===== config.mk =====
export PLATFORM = asap7
export DESIGN_NAME = instr_fetch_unit
export DESIGN_NICKNAME = d
export VERILOG_FILES = /design/src/rtl/fetch_pkg.sv /design/src/rtl/fetch_queue.sv /design/src/rtl/instr_fetch_unit.sv
export SDC_FILE = /design/constraint.sdc
export NUM_CORES = 1
export LEC_CHECK = 0
export BUFFER_PORTS_ARGS = -buffer_cell BUFx2_ASAP7_75t_R
export CAP_MARGIN = 10
export CORE_MARGIN = 1.2
export CORE_UTILIZATION = 35
export CORNER = BC
export CTS_BUF_LIST = BUFx16f_ASAP7_75t_R
export CTS_CLUSTER_SIZE = 12
export DETAILED_ROUTE_END_ITERATION = 6
export PLACE_DENSITY_LB_ADDON = 0.05
export SKIP_LAST_GASP = 1
export SYNTH_ARGS = -nofsm -noshare
export SYNTH_HDL_FRONTEND = slang
export SYNTH_SLANG_ARGS = --single-unit

===== constraint.sdc =====
# times in ps, capacitances in fF
create_clock -name clk -period 370 [get_ports clk]
set_clock_uncertainty 20 [all_clocks]
set_input_delay 92.5 -clock clk [delete_from_list [all_inputs] [get_ports clk]]
set_output_delay 92.5 -clock clk [all_outputs]
set_load 1 [all_outputs]

===== src/rtl/fetch_pkg.sv =====
// rtl/fetch_pkg.sv - shared types and constants for the instruction fetch unit
package fetch_pkg;

    localparam int FETCH_ADDR_W  = 16;
    localparam int FETCH_INSTR_W = 16;

    localparam logic [FETCH_ADDR_W-1:0] RESET_PC = 16'h0000;
    localparam logic [FETCH_ADDR_W-1:0] PC_STEP  = 16'd2;

    typedef struct packed {
        logic [FETCH_INSTR_W-1:0] instr;
        logic [FETCH_ADDR_W-1:0]  pc;
    } fetch_entry_t;

endpackage


===== src/rtl/fetch_queue.sv =====
// rtl/fetch_queue.sv - two-entry FIFO of fetched {instr, pc} pairs with synchronous flush
module fetch_queue
    import fetch_pkg::*;
(
    input  logic         clk,
    input  logic         rst_n,
    input  logic         i_push,
    input  fetch_entry_t i_entry,
    input  logic         i_pop,
    input  logic         i_flush,
    output logic [1:0]   o_count,
    output fetch_entry_t o_head
);

    fetch_entry_t r_mem [2];
    logic         r_wr_ptr;
    logic         r_rd_ptr;
    logic [1:0]   r_count;

    always_ff @(posedge clk) begin
        if (i_push && !i_flush) begin
            r_mem[r_wr_ptr] <= i_entry;
        end
    end

    always_ff @(posedge clk or negedge rst_n) begin
        if (!rst_n) begin
            r_wr_ptr <= 1'b0;
            r_rd_ptr <= 1'b0;
            r_count  <= 2'd0;
        end else if (i_flush) begin
            r_wr_ptr <= 1'b0;
            r_rd_ptr <= 1'b0;
            r_count  <= 2'd0;
        end else begin
            if (i_push) begin
                r_wr_ptr <= ~r_wr_ptr;
            end
            if (i_pop) begin
                r_rd_ptr <= ~r_rd_ptr;
            end
            case ({i_push, i_pop})
                2'b10:   r_count <= r_count + 2'd1;
                2'b01:   r_count <= r_count - 2'd1;
                default: r_count <= r_count;
            endcase
        end
    end

    // An empty queue presents zeros so decode never sees stale entries.
    assign o_count = r_count;
    assign o_head  = (r_count == 2'd0) ? '0 : r_mem[r_rd_ptr];

endmodule


===== src/rtl/instr_fetch_unit.sv =====
// rtl/instr_fetch_unit.sv - PC owner and fetch issue/redirect control feeding decode
module instr_fetch_unit
    import fetch_pkg::*;
#(
    parameter int                ADDR_W   = FETCH_ADDR_W,
    parameter int                INSTR_W  = FETCH_INSTR_W,
    parameter logic [ADDR_W-1:0] RESET_PC = fetch_pkg::RESET_PC,
    parameter logic [ADDR_W-1:0] PC_STEP  = fetch_pkg::PC_STEP
)(
    input  logic               clk,
    input  logic               rst_n,
    output logic [ADDR_W-1:0]  imem_addr,
    input  logic [INSTR_W-1:0] imem_data,
    input  logic               redirect_valid,
    input  logic [ADDR_W-1:0]  redirect_pc,
    output logic               out_valid,
    input  logic               out_ready,
    output logic [INSTR_W-1:0] out_instr,
    output logic [ADDR_W-1:0]  out_pc
);

    logic [ADDR_W-1:0] r_pc;
    logic [ADDR_W-1:0] r_inflight_pc;
    logic              r_inflight;

    logic [1:0]   w_count;
    logic [2:0]   w_occ;
    logic         w_pop;
    logic         w_push;
    logic         w_issue;
    fetch_entry_t w_head;
    fetch_entry_t w_push_entry;

    // Occupancy after this cycle's pop decides whether one more fetch still fits.
    assign out_valid    = (w_count != 2'd0);
    assign w_pop        = out_valid && out_ready;
    assign w_occ        = {1'b0, w_count} + {2'b00, r_inflight} - {2'b00, w_pop};
    assign w_issue      = !redirect_valid && (w_occ < 3'd2);
    assign w_push       = r_inflight && !redirect_valid;
    assign w_push_entry = '{instr: imem_data, pc: r_inflight_pc};

    assign imem_addr = r_pc;
    assign out_instr = w_head.instr;
    assign out_pc    = w_head.pc;

    always_ff @(posedge clk or negedge rst_n) begin
        if (!rst_n) begin
            r_pc          <= RESET_PC;
            r_inflight    <= 1'b0;
            r_inflight_pc <= '0;
        end else if (redirect_valid) begin
            r_pc       <= {redirect_pc[ADDR_W-1:1], 1'b0};
            r_inflight <= 1'b0;
        end else if (w_issue) begin
            r_pc          <= r_pc + PC_STEP;
            r_inflight    <= 1'b1;
            r_inflight_pc <= r_pc;
        end else begin
            r_inflight <= 1'b0;
        end
    end

    fetch_queue u_queue (
        .clk     (clk),
        .rst_n   (rst_n),
        .i_push  (w_push),
        .i_entry (w_push_entry),
        .i_pop   (w_pop),
        .i_flush (redirect_valid),
        .o_count (w_count),
        .o_head  (w_head)
    );

endmodule


==> flow_summary.json, run 1 <==
{
  "crit_path_max_fanout": 22,
  "max_cap_viol_count": 0,
  "fin_ws_ps": 46.2,
  "dp_slack_ps": 56.5,
  "ir_drop_uv": 4010,
  "cts_setup_buffers": 0,
  "async_flop_share_pct": 36.1,
  "layout-drive-gt1-share_pct": 39.4,
  "multi_input_area_um2": 31.8,
  "whs_ps": 16.4,
  "clock-root-buffer": "BUFx16f",
  "cts_tree": "built",
  "finalCritPeriodShare_pct": 87.5,
  "place_congestion": 0.506,
  "setup_viol": 0,
  "worst_pin_slew_ps": 133,
  "p_per_area_nw_per_um2": 16800,
  "syn_area_per_cell_um2": 0.137,
  "start_util_pct": 35.8,
  "h-tree-depth": 3,
  "drt_wl_total_mm": 1.37,
  "io_buffer_count": 81,
  "ys_seq_area_share_pct": 45.7,
  "vias_per_cell": 6.41,
  "grt_max_degree": 47,
  "clk_latency_ps": 37,
  "cp-start-kind": "flop",
  "syn_area_um2": 68.6,
  "p_leak_uw": 0.0451,
  "core-area_um2": 192,
  "synth_seq_cells": 97,
  "crit_path_end_kind": "output pin",
  "netlist_instances": 501,
  "pin_count": 85,
  "max_clock_freq_mhz": 3090,
  "fillCellCount": 980,
  "required_ps": 258,
  "rsz0062_at_grt": "false",
  "hpwlAfterDp_um": 950,
  "initialDrtViolationCount": 101,
  "cts_resized": 0,
  "cts_sinks": 97,
  "rows": 51,
  "setup-tns-final_ps": 0,
  "grt_overflow": 0,
  "track_usage_pct": 6.38,
  "fin_nets": 635,
  "outcome": "completed",
  "path_clk_slew_ps": 10,
  "clockBufferDepth": 2,
  "cts.hold.buffers_added": 0,
  "finalHoldViolCount": 0,
  "critPathKind": "flop to output pin",
  "crit_chain": "NAND2x1 -> BUFx6f -> OA211x2 -> BUFx2",
  "register_area_um2": 31.3,
  "grt_pass1_vias": 4216,
  "drv_slew": 0,
  "final_antenna_net_count": 0,
  "drc_errors": 0,
  "grt_pass1_wl_mm": 2.17,
  "period_needed_ps": 324,
  "arrival_ps": 211,
  "slowest_stage": "DFFASRHQNx1",
  "slew_headroom_pct": 58.6,
  "diodes": 0,
  "holdCritPathClass": "flop to flop",
  "routedWlPerCell_um": 1.94,
  "first_pass_iters": 3,
  "critPathMaxStageDelay_ps": 55,
  "num_vias": 4528,
  "area_growth_pct": 17.1,
  "fp.dieH_um": 16.4,
  "die_w_um": 16.4,
  "synth_ff_type": "DFFHQNx1",
  "power_uw": 1350,
  "die-area_um2": 269,
  "synth_cell_types": 34,
  "yosys_warnings": 1,
  "cts_made_buffers": 9
}
[synth_stat cells (6+ instances only)]
cell type | n | area (um^2)
OA211x2 | 37 | 4.32
OR3x1 | 10 | 0.875
INVx1 | 52 | 2.27
DFFHQNx1 | 62 | 18.1
BUFx2 | 35 | 2.55
OA21x2 | 22 | 2.25
AO21x1 | 37 | 3.24
NOR2x1 | 18 | 1.57
NAND2x1 | 54 | 4.72
AO31x2 | 6 | 1.40
OR4x1 | 7 | 0.714
AOI21x1 | 32 | 3.73
AND2x2 | 57 | 4.99
DFFASRHQNx1 | 35 | 13.3
[placed cells by master (no fill, tap or decap), drive strengths merged, types with 6 or more instances in the layout]
master,count
BUF,99
OA21,22
NOR2,18
OR3,10
OR4,7
NAND2,55
OA211,37
TIEHI,35
AO21,38
AOI21,32
DFFASRHQN,35
AND2,57
DFFHQN,62
INV,61
AO31,6
[stage by stage]
stage	instances	cell area [um^2]	utilization [%]
after global placement	690	77.0	40.2
after detailed placement	690	77.0	40.2
after floorplan	536	70.1	-
after global routing	706	80.4	41.9
final	706	80.4	41.9
after CTS	706	80.4	41.9
[layer usage]
metal / global-route usage [%] / up-vias / wire [um]
M1: - / 1818 / -
M2: 15.3 / 2471 / 593
M3: 11.8 / 186 / 620
M4: 1.96 / 53 / 99
M5: 2.20 / 0 / 54
M6: 0 / 0 / 0
M7: 0 / - / 0
[worst max-delay path, delay by kind of cell (launching register included)]
family	cells	cell delay [ps]
flops	1	55
simple gates	1	45
buf+inv	2	42
compound gates	1	23
[area by class of cell]
cell class                      instances  share of cell area [%]
Timing Repair Buffer                   90                    8.62
Clock buffer                            9                    3.59
Tap cell                              102                    3.70
Sequential cell                        97                    39.0
Clock inverter                          7                   0.526
Multi-Input combinational cell        310                    39.5
Tie cell                               37                    2.01
Inverter                               54                    3.01
[cell families after synthesis]
logic type	Yosys count	share of synthesized area [%]
AO/OA/AOI/OAI	144	24.0
XOR/XNOR	4	0.935
AND/OR/NAND/NOR	162	21.4
flip-flops	97	45.7
other	2	0.128
buffers and inverters	92	7.89
[sequential cells by signal (all words and copies together) (netlist names)]
name,cells
r_inflight,1
u_queue.r_mem,62
r_inflight_pc,15
u_queue.r_rd_ptr,1
u_queue.r_wr_ptr,1
imem_addr,15
u_queue.o_count,2
[report_power, final]
group	leakage, uW	total [uW]	internal (uW)	switching [uW]
clock	0.00318	387	227	159
combinational	0.0284	343	191	152
sequential	0.0134	618	546	72.3
total	0.0451	1350	965	384
[final timing paths]
check | slack, ps | to | startpoint | depth (start not counted)
max in group asynchronous | 249 | r_inflight_pc[5]$_DFFE_PN0P_ | rst_n | 1
worst max register to register | 105 | imem_addr[9]$_DFFE_PN0P_ | u_queue.o_count[0]$_DFFE_PN0P_ | 6
min in group asynchronous | 53 | imem_addr[8]$_DFFE_PN0P_ | rst_n | 1
worst max-delay path | 46 | out_pc[7] | u_queue.o_count[0]$_DFFE_PN0P_ | 4
worst min-delay path | 16 | u_queue.r_mem[0][9]$_DFFE_PP_ | u_queue.r_mem[0][9]$_DFFE_PP_ | 1
worst min register to register | 16 | u_queue.r_mem[0][9]$_DFFE_PP_ | u_queue.r_mem[0][9]$_DFFE_PP_ | 1
(Power assumes the default switching activity.)
==> run 2, diff against run 1 <==
--- a/config.mk
+++ b/config.mk
@@ -15,4 +15,5 @@
 export DETAILED_ROUTE_END_ITERATION = 6
 export PLACE_DENSITY_LB_ADDON = 0.05
+export RECOVER_POWER = 25
 export SKIP_LAST_GASP = 1
 export SYNTH_ARGS = -nofsm -noshare
==> constraint.sdc (replaced) <==
# times in ps, capacitances in fF
create_clock -name clk -period 370 [get_ports clk]
set_clock_uncertainty 20 [all_clocks]
set_input_delay 18.5 -clock clk [delete_from_list [all_inputs] [get_ports clk]]
set_output_delay 18.5 -clock clk [all_outputs]
set_load 1 [all_outputs]
==> run 2 against run 1 <==
Effect of this change: global-route usage increased by 0.33 points; non-clock buffer count up 101; critical path type unchanged; critical endpoint is now out_pc[6]; clock power about the same; power is 3.1% higher; final cell count rose by 14%; clock-buffer cell count did not move; final area is 8.8% higher.
==> flow_summary.json, run 2 (synthesized netlist as in run 1, its figures left out) <==
{
  "holdCritPathClass": "primary input to asynchronous set/reset pin",
  "hpwlAfterDp_um": 946,
  "clockBufferDepth": 2,
  "drv_slew": 0,
  "post-place-cells": 688,
  "core-area_um2": 192,
  "layout-drive-gt1-share_pct": 48.1,
  "outcome": "completed",
  "start_util_pct": 35.8,
  "period_needed_ps": 275,
  "r2r_slack_ps": 127,
  "h-tree-depth": 3,
  "drc_errors": 0,
  "rows": 51,
  "cts_sinks": 97,
  "p_per_area_nw_per_um2": 15900,
  "layout_commonest_cell": "BUFx2",
  "clock-root-buffer": "BUFx16f",
  "setup-tns-final_ps": 0,
  "die-area_um2": 269,
  "slew_headroom_pct": 47.1,
  "finalCritPeriodShare_pct": 74.2,
  "setup_viol": 0,
  "dpl_cell_area_um2": 76.6,
  "fin_nets": 736,
  "p_leak_uw": 0.0490,
  "final_antenna_net_count": 0,
  "cts_tree": "built",
  "path_clk_slew_ps": 10,
  "largest_reg_flops": 62,
  "critPathKind": "flop to output pin",
  "cts_setup_buffers": 0,
  "initialDrtViolationCount": 104,
  "grt_pass1_vias": 4871,
  "drt_wl_total_mm": 1.43,
  "grt_overflow": 0,
  "fin_cells": 807,
  "pin_count": 85,
  "diodes": 0,
  "crit_path_max_fanout": 34,
  "routedWlPerCell_um": 1.77,
  "required_ps": 332,
  "track_usage_pct": 6.71,
  "grt_max_degree": 47,
  "first_pass_iters": 2,
  "place_congestion": 0.508,
  "cp-start-kind": "flop",
  "ir_drop_uv": 3640,
  "fp.dieH_um": 16.4,
  "cts_resized": 0,
  "max_cap_viol_count": 0,
  "regMostFlops": "u_queue.r_mem",
  "arrival_ps": 236,
  "cts_made_buffers": 9,
  "grt_pass1_wl_mm": 2.31,
  "finalHoldViolCount": 0,
  "max_clock_freq_mhz": 3640,
  "crit_path_end_kind": "output pin",
  "fin_ws_ps": 95.4,
  "worst_pin_slew_ps": 169,
  "rsz0062_at_grt": "false",
  "io_buffer_count": 81,
  "num_vias": 4965,
  "clk_latency_ps": 38,
  "mostFrequentLayoutCells": "BUFx2 (184), DFFHQNx1 (62), AND2x2 (57), INVx1 (54), NAND2x1 (54)",
  "dp_slack_ps": 136,
  "fin_area_um2": 87.5,
  "area_growth_pct": 27.5,
  "vias_per_cell": 6.15,
  "die_w_um": 16.4
}
==> run 2: per-layer routing <==
metal / track usage [%] / vias up / wire, um
M5: 2.08 / 0 / 44
M2: 15.9 / 2706 / 617
M1: - / 2020 / -
M3: 12.8 / 182 / 664
M4: 2.00 / 57 / 99
M7: 0 / - / 0
M6: 0 / 0 / 0
==> run 2: per-stage QoR <==
step / util [%] / hold slack, ps / power [uW]
4_1_cts: 45.6 / 0.367 / 1400
6_report: 45.6 / 2.10 / 1390
5_1_grt: 45.6 / 1.92 / 1440
2_1_floorplan: - / -18.4 / 908
3_5_place_dp: 39.9 / 13.5 / 973
3_3_place_gp: 39.9 / 13.6 / 968
==> run 2: worst max-delay path, cell delays in order, from the launching register on <==
cell and delay (ps):
DFFASRHQNx1 54, NAND2x1 53, OA211x2 59, BUFx2 16
==> run 2: power by group <==
group	switching [uW]	leakage (uW)	total, uW	internal (uW)
sequential	73.0	0.0134	619	546
clock	160	0.00318	387	227
combinational	162	0.0324	384	222
==> run 2: path summary, 6_finish.rpt <==
kind	from	end	cells past startpoint
worst min-delay path	rst_n	imem_addr[8]$_DFFE_PN0P_	3
worst min register to register	u_queue.r_mem[0][12]$_DFFE_PP_	u_queue.r_mem[0][12]$_DFFE_PP_	1
max in group asynchronous	rst_n	r_inflight_pc[1]$_DFFE_PN0P_	3
worst max register to register	r_inflight$_DFF_PN0_	u_queue.r_mem[1][24]$_DFFE_PP_	5
min in group clk	redirect_pc[8]	imem_addr[8]$_DFFE_PN0P_	4
worst max-delay path	u_queue.o_count[0]$_DFFE_PN0P_	out_pc[6]	3
==> run 2: cell type report <==
cell class / instances / area [um^2]
clock buffer: 9 / 2.89
clock inverter: 7 / 0.423
fill: 1038 / 104
inverter: 54 / 2.42
multi-input combinational: 310 / 31.8
sequential: 97 / 31.3
tap: 102 / 2.97
tie: 37 / 1.62
timing repair buffer: 191 / 14.0
==> run 2: what timing repair did <==
action                                 CTS  global route
setup endpoints to repair                0             0
hold buffers                           103             0
endpoints found under the hold margin   84             0
==> run 3, diff against run 2 <==
Settings changed: ABC_AREA set to 1.
Clock period 370 ps to 280 ps, I/O delays scaled along.
==> run 3 against run 2 <==
Effect of this change: core utilization about the same; hold slack worse by 0.44 ps; global-route usage up 0.23 points; power rose by 110%; clock-buffer cell count increased by 2; first-iteration DRC count rose by 9.6%; synthesized area increased by 6.6%; setup slack lost 57 ps; combinational power grew to 3.3 times the previous value; synthesized cell count increased by 15%.
==> flow_summary.json, run 3 <==
{
  "critical_path.top_delay_family": "flip-flops",
  "holdCritPathClass": "primary input to flop",
  "syn_area_um2": 73.1,
  "ir_drop_uv": 7920,
  "syn_area_per_cell_um2": 0.127,
  "clk_latency_ps": 38,
  "hold_start": "redirect_pc[13]",
  "critPathKind": "flop to output pin",
  "grt_pass1_vias": 5178,
  "synth_cell_types": 29,
  "crit_chain": "NAND2x1 -> BUFx3 -> OA21x2 -> OA21x2 -> BUFx2",
  "crit_path_max_fanout": 22,
  "rows": 52,
  "initialDrtViolationCount": 114,
  "path_clk_slew_ps": 12,
  "regMostFlops": "u_queue.r_mem",
  "h-tree-depth": 3,
  "r2r_slack_ps": 41,
  "vias_per_cell": 6.08,
  "drt_wl_total_mm": 1.57,
  "cp.depth": 5,
  "critPathMaxStageDelay_ps": 66,
  "grt_max_degree": 37,
  "grt_overflow": 0,
  "required_ps": 246,
  "outcome": "completed",
  "first_pass_iters": 4,
  "synth_area_leader_cell": "DFFHQNx1",
  "crit_path_end": "out_pc[5]",
  "grt_pass1_wl_mm": 2.54,
  "slowest_stage": "DFFASRHQNx1",
  "arrival_ps": 208,
  "pin_count": 85,
  "synth_ff_type": "DFFHQNx1",
  "synth_most_common_cell": "INVx1",
  "netlist_instances": 574,
  "rsz0062_at_grt": "false",
  "die-area_um2": 284,
  "max_cap_viol_count": 0,
  "area_growth_pct": 25.8,
  "fin_nets": 805,
  "setup-tns-final_ps": 0,
  "setup_viol": 0,
  "slew_headroom_pct": 57.6,
  "final_antenna_net_count": 0,
  "track_usage_pct": 6.94,
  "drv_slew": 0,
  "post-place-cells": 770,
  "fp.dieH_um": 16.9,
  "mostFrequentLayoutCells": "BUFx2 (173), INVx1 (86), DFFHQNx1 (62), NOR2x1 (59), NAND2x1 (57)",
  "whs_path_depth": 7,
  "max_clock_freq_mhz": 4130,
  "routedWlPerCell_um": 1.79,
  "start_util_pct": 36.2,
  "clock-root-buffer": "BUFx16f",
  "r2r_cells": 8,
  "place_congestion": 0.523,
  "layout_commonest_cell": "BUFx2",
  "netlist_top_cells_area": "DFFHQNx1 (25%), DFFASRHQNx1 (18%), NOR2x1 (7.1%)",
  "drc_errors": 0,
  "crit_path_start": "u_queue.o_count[1]$_DFFE_PN0P_",
  "async_flop_share_pct": 36.1,
  "clockBufferDepth": 2,
  "num_vias": 5335,
  "yosys_warnings": 1,
  "finalCritPeriodShare_pct": 86.4,
  "cts_made_buffers": 9,
  "largest_reg_flops": 62,
  "r2r_end": "imem_addr[8]$_DFFE_PN0P_",
  "cts_sinks": 97,
  "utilization_pct": 45.6,
  "fin_cells": 878,
  "p_per_area_nw_per_um2": 32100,
  "synth_seq_cells": 97,
  "cts_tree": "built",
  "io_buffer_count": 81,
  "hpwlAfterDp_mm": 1.06,
  "crit_path_end_kind": "output pin",
  "worst_pin_slew_ps": 136,
  "cp-start-kind": "flop",
  "core-area_um2": 202,
  "period_needed_ps": 242,
  "regToRegStartpoint": "u_queue.o_count[1]$_DFFE_PN0P_",
  "fillCellCount": 1122,
  "synth_common_cells": "INVx1 (86), DFFHQNx1 (62), NOR2x1 (59), NAND2x1 (58), AO21x1 (56)",
  "diodes": 0,
  "power_uw": 2950,
  "cpMostUsedCell": "OA21x2",
  "layout-drive-gt1-share_pct": 39.5,
  "synth.top_cell.area_share_pct": 24.7,
  "cts_resized": 0,
  "die_w_um": 16.9,
  "finalHoldViolCount": 0,
  "whs_ps": 1.65,
  "ys_seq_area_share_pct": 42.9,
  "critPathBufInv": 2,
  "p_leak_uw": 0.0510
}
==> run 3: changes by cell type after synthesis, sizes merged, moves of 16 or more <==
cell | previous run | this run
AND2 | 57 | 9
NOR2 | 18 | 62
AND3 | 4 | 38
INV | 54 | 88
AO21 | 38 | 71
AOI21 | 32 | 5
OA21 | 22 | 48
OA211 | 37 | 13
OAI21 | 4 | 20
==> run 3: how the worst min path moves through the flow <==
| stage | slack (ps) | endpoint |
|---|---|---|
| final | 2 | imem_addr[13]$_DFFE_PN0P_ |
| after global routing | 1 | u_queue.r_mem[0][18]$_DFFE_PP_ |
| after floorplan | -23 | imem_addr[10]$_DFFE_PN0P_ |
| after detailed placement | 9 | imem_addr[4]$_DFFE_PN0P_ |
| after global placement | 9 | imem_addr[9]$_DFFE_PN0P_ |
| after CTS | 0.03 | imem_addr[9]$_DFFE_PN0P_ |
==> run 3: cells by family after synthesis <==
group / count (synthesis) / share of synthesized area, %
compound gates: 166 / 23.4
buf+inv: 128 / 10.7
other cells: 2 / 0.120
xor+xnor: 6 / 1.32
simple gates: 175 / 21.7
flops: 97 / 42.9
==> run 3: power breakdown <==
group	total, uW	switching (uW)	internal (uW)	leakage (uW)
clock network	598	231	367	0.00390
logic	1260	580	676	0.0335
registers	1100	170	926	0.0136
==> run 3: cell type report <==
cell class | count | area, um^2 | share of cell area [%]
inverter | 88 | 3.92 | 4.26
clock buffer | 11 | 3.53 | 3.84
tie | 37 | 1.62 | 1.76
multi-input combinational | 347 | 33.9 | 36.9
timing repair buffer | 189 | 14.2 | 15.4
sequential | 97 | 31.3 | 34.1
tap | 104 | 3.03 | 3.30
clock inverter | 5 | 0.423 | 0.460
==> run 3: worst register-to-register path, stage by stage (launching register included) <==
cell and delay (ps):
DFFASRHQNx1 66, NOR2x2 18, OAI21x1 18, NAND2x2 28, BUFx3 32, INVx5 10, OAI21x1 9, OAI21x1 9
BUFx2 15
==> run 3: layer usage <==
layer / vias up / GRT usage, % / wire [um]
M4: 53 / 1.57 / 86
M6: 0 / 0 / 0
M3: 186 / 13.5 / 746
M1: 2178 / - / -
M7: - / 0 / 0
M5: 0 / 2.10 / 47
M2: 2918 / 16.6 / 689
==> run 3: timing repair <==
action	CTS	global route
endpoints found under the hold margin	84	0
hold buffers	92	0
setup buffers	0	0
==> run 3: through the flow <==
stage | setup WS (ps) | area [um^2]
after floorplan | 80.9 | 74.6
after global placement | 55.6 | 81.3
after detailed placement | 54.0 | 81.3
after CTS | 34.5 | 92.0
after global routing | 29.2 | 92.0
final | 38.1 | 92.0
